`src/rtl/peak_packer.sv`:
```
// ---------------------------------------------------------------------------
// peak_packer
//
// Purpose:
//   Tracks the running peak of each drum-pad channel over a fixed frame period.
//   At every period boundary it packs all peaks into one 256-bit word for the
//   OSC/UDP framer. The word is held on a valid/ready output until the framer
//   accepts it.
//
// Ports:
//   aclk           - system clock; all logic runs on the rising edge
//   areset         - synchronous, active-high reset
//   s_axis_tdata   - unsigned 16-bit sample magnitude
//   s_axis_tuser   - channel ID of the sample
//   s_axis_tvalid  - sample valid
//   s_axis_tready  - sample accept (low during reset, high otherwise)
//   m_axis_tdata   - peak snapshot; channel n is in bits [16n+15:16n]
//   m_axis_tvalid  - snapshot valid (output slot FULL)
//   m_axis_tready  - framer accept
//   overrun_count  - saturating count of boundaries lost to a full slot
// ---------------------------------------------------------------------------
module peak_packer #(
    parameter int NUM_CH        = 16,
    parameter int PERIOD_CYCLES = 125000
) (
    input  logic         aclk,
    input  logic         areset,
    input  logic [15:0]  s_axis_tdata,
    input  logic [3:0]   s_axis_tuser,
    input  logic         s_axis_tvalid,
    output logic         s_axis_tready,
    output logic [255:0] m_axis_tdata,
    output logic         m_axis_tvalid,
    input  logic         m_axis_tready,
    output logic [15:0]  overrun_count
);

    localparam int                 CNT_W    = $clog2(PERIOD_CYCLES);
    localparam logic [CNT_W-1:0]   CNT_LAST = CNT_W'(PERIOD_CYCLES - 1);

    localparam logic [0:0] ST_EMPTY = 1'b0;
    localparam logic [0:0] ST_FULL  = 1'b1;

    logic [0:0]       stateQ, stateD;
    logic [CNT_W-1:0] cntQ, cntD;
    logic [15:0]      peakQ [NUM_CH];
    logic [15:0]      peakD [NUM_CH];
    logic [15:0]      merged [NUM_CH];
    logic [255:0]     dataQ, dataD;
    logic [255:0]     snapshot;
    logic [15:0]      overrunQ, overrunD;
    logic             readyQ;
    logic             tick;
    logic             accept;
    logic             slotFree;

    assign s_axis_tready = readyQ;
    assign m_axis_tvalid = (stateQ == ST_FULL);
    assign m_axis_tdata  = dataQ;
    assign overrun_count = overrunQ;

    // Fold the sample accepted this cycle into each channel's peak. IDs at or
    // above NUM_CH match no channel, so they are dropped without a separate
    // range check. The merged values feed both the snapshot and the peak
    // registers, so a sample landing on the tick cycle is not lost.
    always_comb begin
        tick     = (cntQ == CNT_LAST);
        accept   = s_axis_tvalid & readyQ;
        slotFree = (stateQ == ST_EMPTY) | m_axis_tready;
        snapshot = '0;
        for (int ch = 0; ch < NUM_CH; ch++) begin
            merged[ch] = peakQ[ch];
            if (accept && (s_axis_tuser == 4'(ch)) && (s_axis_tdata > peakQ[ch])) begin
                merged[ch] = s_axis_tdata;
            end
            snapshot[16*ch +: 16] = merged[ch];
        end
    end

    // Next-state logic: period counter, output slot FSM, peak clearing and
    // overrun counting. A tick only snapshots when the slot is empty or is
    // being emptied in the same cycle; otherwise the peaks keep accumulating
    // so the next snapshot spans several periods.
    always_comb begin
        cntD     = tick ? '0 : cntQ + CNT_W'(1);
        stateD   = stateQ;
        dataD    = dataQ;
        overrunD = overrunQ;
        for (int ch = 0; ch < NUM_CH; ch++) begin
            peakD[ch] = merged[ch];
        end
        if (tick) begin
            if (slotFree) begin
                dataD  = snapshot;
                stateD = ST_FULL;
                for (int ch = 0; ch < NUM_CH; ch++) begin
                    peakD[ch] = '0;
                end
            end else if (overrunQ != 16'hFFFF) begin
                overrunD = overrunQ + 16'd1;
            end
        end else if ((stateQ == ST_FULL) && m_axis_tready) begin
            stateD = ST_EMPTY;
        end
    end

    // State registers; reset drops any pending snapshot and clears all peaks.
    always_ff @(posedge aclk) begin
        if (areset) begin
            stateQ   <= ST_EMPTY;
            cntQ     <= '0;
            dataQ    <= '0;
            overrunQ <= '0;
            readyQ   <= 1'b0;
            for (int ch = 0; ch < NUM_CH; ch++) begin
                peakQ[ch] <= '0;
            end
        end else begin
            stateQ   <= stateD;
            cntQ     <= cntD;
            dataQ    <= dataD;
            overrunQ <= overrunD;
            readyQ   <= 1'b1;
            for (int ch = 0; ch < NUM_CH; ch++) begin
                peakQ[ch] <= peakD[ch];
            end
        end
    end

endmodule

```
`config.mk`:
```
export PLATFORM = ihp-sg13g2
export DESIGN_NAME = peak_packer
export DESIGN_NICKNAME = d
export VERILOG_FILES = /design/src/rtl/peak_packer.sv
export SDC_FILE = /design/constraint.sdc
export NUM_CORES = 1
export LEC_CHECK = 0
export BUFFER_PORTS_ARGS = -buffer_cell sg13g2_buf_2
export CORE_ASPECT_RATIO = 0.75
export CORE_MARGIN = 25
export CORE_UTILIZATION = 50
export DETAILED_ROUTE_END_ITERATION = 8
export PLACE_DENSITY = 0.75
export SLEW_MARGIN = 20
export SYNTH_ARGS = -nofsm -noshare
export SYNTH_HDL_FRONTEND = slang
export SYNTH_SLANG_ARGS = --single-unit
```
`constraint.sdc`:
```
create_clock -name aclk -period 2.4 [get_ports aclk]
set_clock_uncertainty 0.05 [all_clocks]
set_input_delay 0.48 -clock aclk [delete_from_list [all_inputs] [get_ports aclk]]
set_output_delay 0.48 -clock aclk [all_outputs]
set_load 0.1 [all_outputs]
```
* After elaboration in Yosys (flattened, before gate mapping)
Memories as Yosys holds them, arrays and structs flattened. Index checks and enable logic that the tools add are counted.
Word-level totals: input port bits 24, memories 1, bits in writable memories 256, bits in registers 291
Operators by class: reduce and logical (&&, ||, !) cells 39, add/sub/neg operators 2, eq/ne operators 18, bitwise gates (word level) 20, mux-type cells 40, $lt $le $gt $ge 16
Memory list:
- peakQ | depth 16, bits a word 16, read ports 16, clocked after Yosys merged registers in 0, wr ports 16, RTL line 46 | logic [15:0] peakQ [NUM_CH];
Operators with widths (count):
- 2-to-1 mux 16 bit | 32
- 2-to-1 mux 256 bit | 2
- greater-than comparator 16 bit | 16
- logical AND 1 bit | 33
- == test 4 bit, second input constant | 8
- adder 17 x 1 -> 17 bit, second input constant | 1
- == test 17 bit, second input constant | 1
- OR 1 bit | 17
- adder 16 x 1 -> 16 bit, second input constant | 1
- == test 4 x 3 -> 1 bit, second input constant | 4
- != test 16 bit, second input constant | 1
- == test 4 x 2 -> 1 bit, second input constant | 2
- 2-to-1 mux 1 bit | 6
- == test 4 x 1 -> 1 bit, second input constant | 1
- zero test 4 bit | 1
- AND reduction 2 bit | 2
- AND reduction 3 bit | 1
- != test 2 x 1 -> 1 bit, second input constant | 1
- inverter 1 bit | 2
- nonzero test 2 bit | 1
- OR reduction 2 bit | 1
- AND 1 bit | 1

* Depth between registers and ports, before layout
Gate-level depths: netlist (run 1).
depth after elaboration 7, depth in mapped cells 15, depth with buffers taken out 8

* Worst setup path before layout (run 1)
OpenSTA, ideal clock, no wires.
path type input to register, start point input s_axis_tdata[10], end point register dataQ[28], in the netlist m_axis_tdata[28], library setup time 0.119 ns, required time 2.231 ns, arrival 1.960 ns, setup slack 0.271 ns, stages on the path 11, path through buf_16 xor2_1 nor4_2 nand4_1 nor4_2 a221oi_1 a221oi_1 buf_8 buf_16 mux2_2 a21o_1
On the way: word-level cells in the longest chain between the ends 3
Ends and longest elaborated chain:
- start: declaration | RTL line 28 | input logic [15:0] s_axis_tdata,
- greater-than comparator 16 bit | RTL line 73 | if (accept && (s_axis_tuser == 4'(ch)) && (s_axis_tdata > peakQ[ch])) begin
- logical AND 1 bit | RTL line 73
- 2-to-1 mux 16 bit | RTL line 73
- end signal: assignment | RTL line 121 | dataQ <= dataD;
- end: declaration | RTL line 49 | logic [255:0] dataQ, dataD;
Every way passes these cells. A chain may end at the register's enable or synchronous reset.

* Final worst setup path (run 1)
start point input s_axis_tdata[13], end point register dataQ[107], in the netlist m_axis_tdata[107]
The elaborated chain is that of the path after synthesis.

==> results.json, run 1 <==
{
  "hp-class": "reg2reg",
  "detail_route.iter0.violations": 1443,
  "grt_overflow_total": 0,
  "final.min_clock_period_ns": 2.198,
  "pwr_density_cell_nw_per_um2": 329.8,
  "drt-pass1-iter-count": 5,
  "ys_warn_count": 1,
  "gp_congestion": 0.5104,
  "synth_area_leader_cell": "dfrbpq_1",
  "violations": "fanout limit",
  "synthFlopType": "dfrbpq_1",
  "synth_top_area_share_pct": 48.61,
  "path_buf_inv": 4,
  "crit_chain": "buf_2 -> inv_2 -> buf_1 -> a221oi_1 -> nand3_1 -> a21oi_1 -> a221oi_1 -> nor4_1 -> buf_2 -> mux2_1 -> a21o_1",
  "required_ns": 2.56,
  "cts.path.max_buffers": 3,
  "antenna_cells": 0,
  "crit_arrival_ns": 2.36,
  "clk_latency_ns": 0.33,
  "synth_compound_gate_area_share_pct": 10.35,
  "maxCapViolCount": 0,
  "setup_violations": 0,
  "crit_path_end_kind": "flop",
  "cts-htree-levels": 4,
  "die_area_um2": 146300,
  "p_leak_nw": 2997,
  "fill_cells": 5452,
  "status": "complete, but fails checks",
  "vias_per_cell": 5.804,
  "grt_pass1_wl_um": 189800,
  "pin_count": 298,
  "syn_avg_cell_area_um2": 17.39,
  "syn_inst": 3171,
  "path_clk_slew_ns": 0.02,
  "core_area_um2": 108500,
  "wl_um": 129700,
  "area_growth_pct": 22.24,
  "utilization_pct": 62.14,
  "slew_headroom_pct": 87.03,
  "synth-simple-area-share_pct": 22.17,
  "cp_top_family": "buffers and inverters",
  "start_kind": "input pin",
  "post_cts_resized": 0,
  "grt_usage_pct": 11.20,
  "grt_pass1_vias": 25358,
  "io_buffers": 297,
  "dpl_cell_area_um2": 62950,
  "yosys-top-cells-count": "dfrbpq_1, and2_1, a21o_1",
  "tightest_slew_ns": 0.3251,
  "n_tap_cell": 0,
  "total_power_mw": 22.23,
  "hpwlAfterDp_um": 103200,
  "syn-cell-area_um2": 55130,
  "drc_errors": 0,
  "synthXorXnorAreaFrac_pct": 4.555,
  "antenna_found_initial": 0,
  "maxSlewViolCount": 0,
  "yosysMostFrequentCell": "dfrbpq_1",
  "synth_mux_area_share_pct": 7.932,
  "final_antenna_net_count": 0,
  "cp_slowest_cell": "mux2_1",
  "synth_cell_types": 36,
  "worst_path_largest_cell_delay_ns": 0.24,
  "setup_ws_ns": 0.2024,
  "drv_fanout": 1,
  "synth_comb_area_leader": "simple AND/OR/NAND/NOR gates",
  "synthTopCellsByArea": "dfrbpq_1, and2_1, mux2_1",
  "postCtsHoldBufs": 0,
  "wl_per_cell_um": 30.46,
  "final_area_um2": 67390,
  "ir_worst_vdd_mv": 7.356,
  "die_h_um": 337.6,
  "cts_setup_buffers": 0,
  "hold_viol_final": 0,
  "drive_above_1_share_pct": 14.00,
  "grt_max_degree": 17,
  "ys_seq_area_share_pct": 48.61,
  "nets": 4270,
  "cts_tree": "done",
  "ys_ff_latch": 547,
  "num_rows": 75,
  "max_freq_mhz": 455.1,
  "numCtsBuffers": 86,
  "crit_type": "in2reg",
  "clkSinkCount": 547,
  "die_x_um": 433.4,
  "cp_max_fo": 8,
  "dr_total_vias": 24702,
  "initial_core_util_pct": 50.83,
  "preCtsSetupSlack_ns": -0.07952,
  "root_buffer": "buf_16",
  "rsz0062_at_grt": "no",
  "fin_crit_sh_pct": 91.56
}
-- cell usage in the layout, fill, tap and decap left out, types with 102 or more instances in the layout --
cell type,instances
tiehi,547
buf_1,279
nor2b_1,106
dfrbpq_1,547
mux2_1,219
nand2_1,190
nand3_1,125
buf_16,102
nor2_1,105
and2_1,460
o21ai_1,139
buf_2,394
a21o_1,235
nand2b_1,156
-- worst min-delay path, cell delays in order (launching register included) --
cell and delay [ns]:
dfrbpq_1 0.17, nand2_1 0.03, nand3_1 0.05
-- report_power, final --
group          switching (mW)  internal, mW
Sequential             0.0248          12.4
Combinational           0.642         0.349
Clock                    2.89          5.92
Total                    3.56          18.7
-- per-layer routing --
layer	wire, um	track usage (%)	up-vias
Metal1	-	-	12704
Metal2	64980	26.11	11340
Metal3	59980	19.02	648
Metal4	4620	0.4026	10
Metal5	65	0	-
-- through the flow --
stage,instances,hold slack (ns),setup TNS [ns]
final,4256,0.2486,0
after global routing,4256,0.2003,0
after CTS,4256,0.1966,0
after detailed placement,4158,0.2439,-3.377
after global placement,4157,0.2417,-0.8652
after floorplan,3717,0.2347,0
-- cells by family after synthesis --
family,after synthesis
and+or+nand+nor,1355
DFF,547
AOI/OAI and AO/OA,500
buffers and inverters,356
muxes,239
xor gates and xnor gates,173
other,1
-- worst paths after layout --
path | start | cells past startpoint | end | slack (ns)
worst max-delay path | s_axis_tdata[13] | 11 | m_axis_tdata[107] | 0.20
worst min-delay path | m_axis_tdata[234] | 2 | m_axis_tdata[234] | 0.25
worst max register to register | peakQ[0][26] | 10 | m_axis_tdata[29] | 0.36
worst min register to register | m_axis_tdata[234] | 2 | m_axis_tdata[234] | 0.25
-- state kept, by name (all words and copies together) (netlist names) --
name,count
m_axis_tdata,256
m_axis_tvalid,1
peakQ,256
s_axis_tready,1
overrun_count,16
cntQ,17
-- cell type report --
class / instances / area, um^2 / share of cell area, %
inverters: 60 / 344.7 / 0.5116
flip-flops and latches: 547 / 26800 / 39.76
multi-input cells: 2267 / 24810 / 36.82
repair buffers: 737 / 7024 / 10.42
tie cells: 547 / 3970 / 5.891
clock buffers: 98 / 4445 / 6.596
Note: power is estimated with default switching activity, not from simulation.
==> run 2: changes to the inputs <==
--- a/config.mk
+++ b/config.mk
@@ -8,9 +8,9 @@
 export BUFFER_PORTS_ARGS = -buffer_cell sg13g2_buf_2
 export CORE_ASPECT_RATIO = 0.75
 export CORE_MARGIN = 25
-export CORE_UTILIZATION = 50
+export CORE_UTILIZATION = 35
 export DETAILED_ROUTE_END_ITERATION = 8
-export PLACE_DENSITY = 0.75
+export PLACE_DENSITY = 0.56
 export SLEW_MARGIN = 20
 export SYNTH_ARGS = -nofsm -noshare
 export SYNTH_HDL_FRONTEND = slang
==> constraint.sdc (replaced) <==
create_clock -name aclk -period 2.4 [get_ports aclk]
set_clock_uncertainty 0.05 [all_clocks]
set_input_delay 0.48 -clock aclk [delete_from_list [all_inputs] [get_ports aclk]]
set_output_delay 0.48 -clock aclk [all_outputs]
set_load 0.01 [all_outputs]
==> run 2 against run 1 <==
Effect of this change: the run still ends with fanout limit unresolved; die area is 37% higher; cell area is 1.3% higher; count of clock-buffer cells in the layout is the same; routed wire length grew 7.8%; sequential power hardly changed; maximum frequency shrank 0.54%; sequential cell count stayed put; global-route usage shrank 2.3 points; core utilization decreased by 18 points; worst hold slack got worse by 0.00091 ns; final cell count increased by 1.9%; register-to-register slack is essentially flat; largest power group unchanged.
==> results.json, run 2 (synthesis results as in run 1) <==
{
  "status": "complete, but fails checks",
  "violations": "fanout limit",
  "rsz0062_at_grt": "no",
  "grt_pass1_wl_um": 200200,
  "wl_per_cell_um": 32.22,
  "detail_route.iter0.violations": 1046,
  "hp-class": "reg2reg",
  "maxCapViolCount": 0,
  "min_from": "m_axis_tdata[229]",
  "cts_tree": "done",
  "fin_crit_sh_pct": 92.06,
  "antenna_cells": 0,
  "clk_latency_ns": 0.36,
  "layout_common_cells": "dfrbpq_1, tiehi, and2_1",
  "setup_ws_ns": 0.1906,
  "wl_um": 139800,
  "hpwlAfterDp_um": 113300,
  "nets": 4352,
  "drv_fanout": 1,
  "preCtsSetupSlack_ns": -0.1945,
  "cts_setup_buffers": 0,
  "gp_congestion": 0.5180,
  "tightest_slew_ns": 0.3398,
  "die_x_um": 508.3,
  "r2r_start": "peakQ[0][26]",
  "fill_cells": 9391,
  "p_leak_nw": 5846,
  "crit_path_end_kind": "flop",
  "ir_worst_vdd_mv": 6.698,
  "tns_ns": 0,
  "crit_arrival_ns": 2.39,
  "wl_metal4_um": 2986,
  "required_ns": 2.58,
  "hold_viol_final": 0,
  "route.metal3.wl_um": 70110,
  "reg2reg_slack_ns": 0.36,
  "drc_errors": 0,
  "worst_path_largest_cell_delay_ns": 0.22,
  "slew_headroom_pct": 86.45,
  "grt_overflow_total": 0,
  "core_area_um2": 155600,
  "utilization_pct": 43.86,
  "crit_type": "in2reg",
  "cts.path.max_buffers": 3,
  "dpl_cell_area_um2": 63810,
  "grt_usage_pct": 8.928,
  "crit_chain": "buf_2 -> buf_8 -> buf_1 -> nand2b_1 -> and4_1 -> nand3_1 -> a21oi_1 -> a221oi_1 -> nor4_1 -> buf_2 -> buf_8 -> mux2_1 -> a21o_1",
  "vias_per_cell": 5.563,
  "grt_max_degree": 17,
  "n_tap_cell": 0,
  "drt-pass1-iter-count": 5,
  "numCtsBuffers": 86,
  "total_power_mw": 22.35,
  "r2r_end": "m_axis_tdata[25]",
  "root_buffer": "buf_16",
  "postCtsHoldBufs": 0,
  "wl_metal2_um": 66680,
  "antenna_found_initial": 0,
  "final.min_clock_period_ns": 2.209,
  "setup_violations": 0,
  "final_antenna_net_count": 0,
  "clkSinkCount": 547,
  "die_h_um": 393.7,
  "cts-htree-levels": 4,
  "pwr_density_cell_nw_per_um2": 327.5,
  "area_growth_pct": 23.80,
  "startpoint": "s_axis_tdata[11]",
  "grt_pass1_vias": 25688,
  "final_area_um2": 68250,
  "dr_total_vias": 24134,
  "drive_above_1_share_pct": 14.06,
  "worstSetupEndpoint": "m_axis_tdata[99]",
  "die_area_um2": 200100,
  "pin_count": 298,
  "maxSlewViolCount": 0,
  "cp_max_fo": 8,
  "cp_slowest_cell": "buf_2",
  "post_cts_resized": 0,
  "r2r_cells": 10,
  "num_rows": 90,
  "start_kind": "input pin",
  "max_freq_mhz": 452.6,
  "initial_core_util_pct": 35.43,
  "io_buffers": 297,
  "path_clk_slew_ns": 0.02
}
==> run 2: power breakdown <==
part           internal [mW]  switching [mW]
Clock                   5.92            2.99
Sequential              12.4          0.0253
Combinational          0.368           0.651
Total                   18.7            3.66
==> run 2: worst max-delay path, delay by kind of cell <==
kind | cells | cell delay [ns]
simple gates | 4 | 0.62
mux | 1 | 0.19
compound gates | 3 | 0.34
buf+inv | 5 | 0.75
==> run 2: cell type report <==
type                            instances  area [um^2]  area share, %
Clock buffer                           98         4445          6.513
Inverter                               60        344.7         0.5051
Multi-Input combinational cell       2267        24810          36.35
Sequential cell                       547        26800          39.26
Tie cell                              547         3970          5.817
Timing Repair Buffer                  819         7885          11.55
==> run 2: metrics by stage <==
stage | instances | hold WS [ns]
after floorplan | 3717 | 0.2347
after global placement | 4238 | 0.2425
after detailed placement | 4240 | 0.2450
after CTS | 4338 | 0.1881
after global routing | 4338 | 0.1764
final | 4338 | 0.2477
==> run 2: how the worst min path moves through the flow <==
| stage | endpoint | slack, ns | cells after the start |
|---|---|---|---|
| after CTS | overrun_count[1] | 0.19 | 2 |
| after global routing | cntQ[1] | 0.18 | 2 |
| after global placement | m_axis_tdata[229] | 0.24 | 2 |
| after detailed placement | m_axis_tdata[113] | 0.25 | 2 |
| after floorplan | peakQ[1][68] | 0.23 | 2 |
| final | m_axis_tdata[229] | 0.25 | 2 |
==> run 2: routing by layer <==
metal   GRT usage (%)  share of wire (%)  vias to the layer above
Metal1              -                  -                    12890
Metal2          19.23                 48                    10901
Metal3          16.40                 50                      341
Metal4         0.3055                2.1                        2
Metal5              0             0.0014                        -
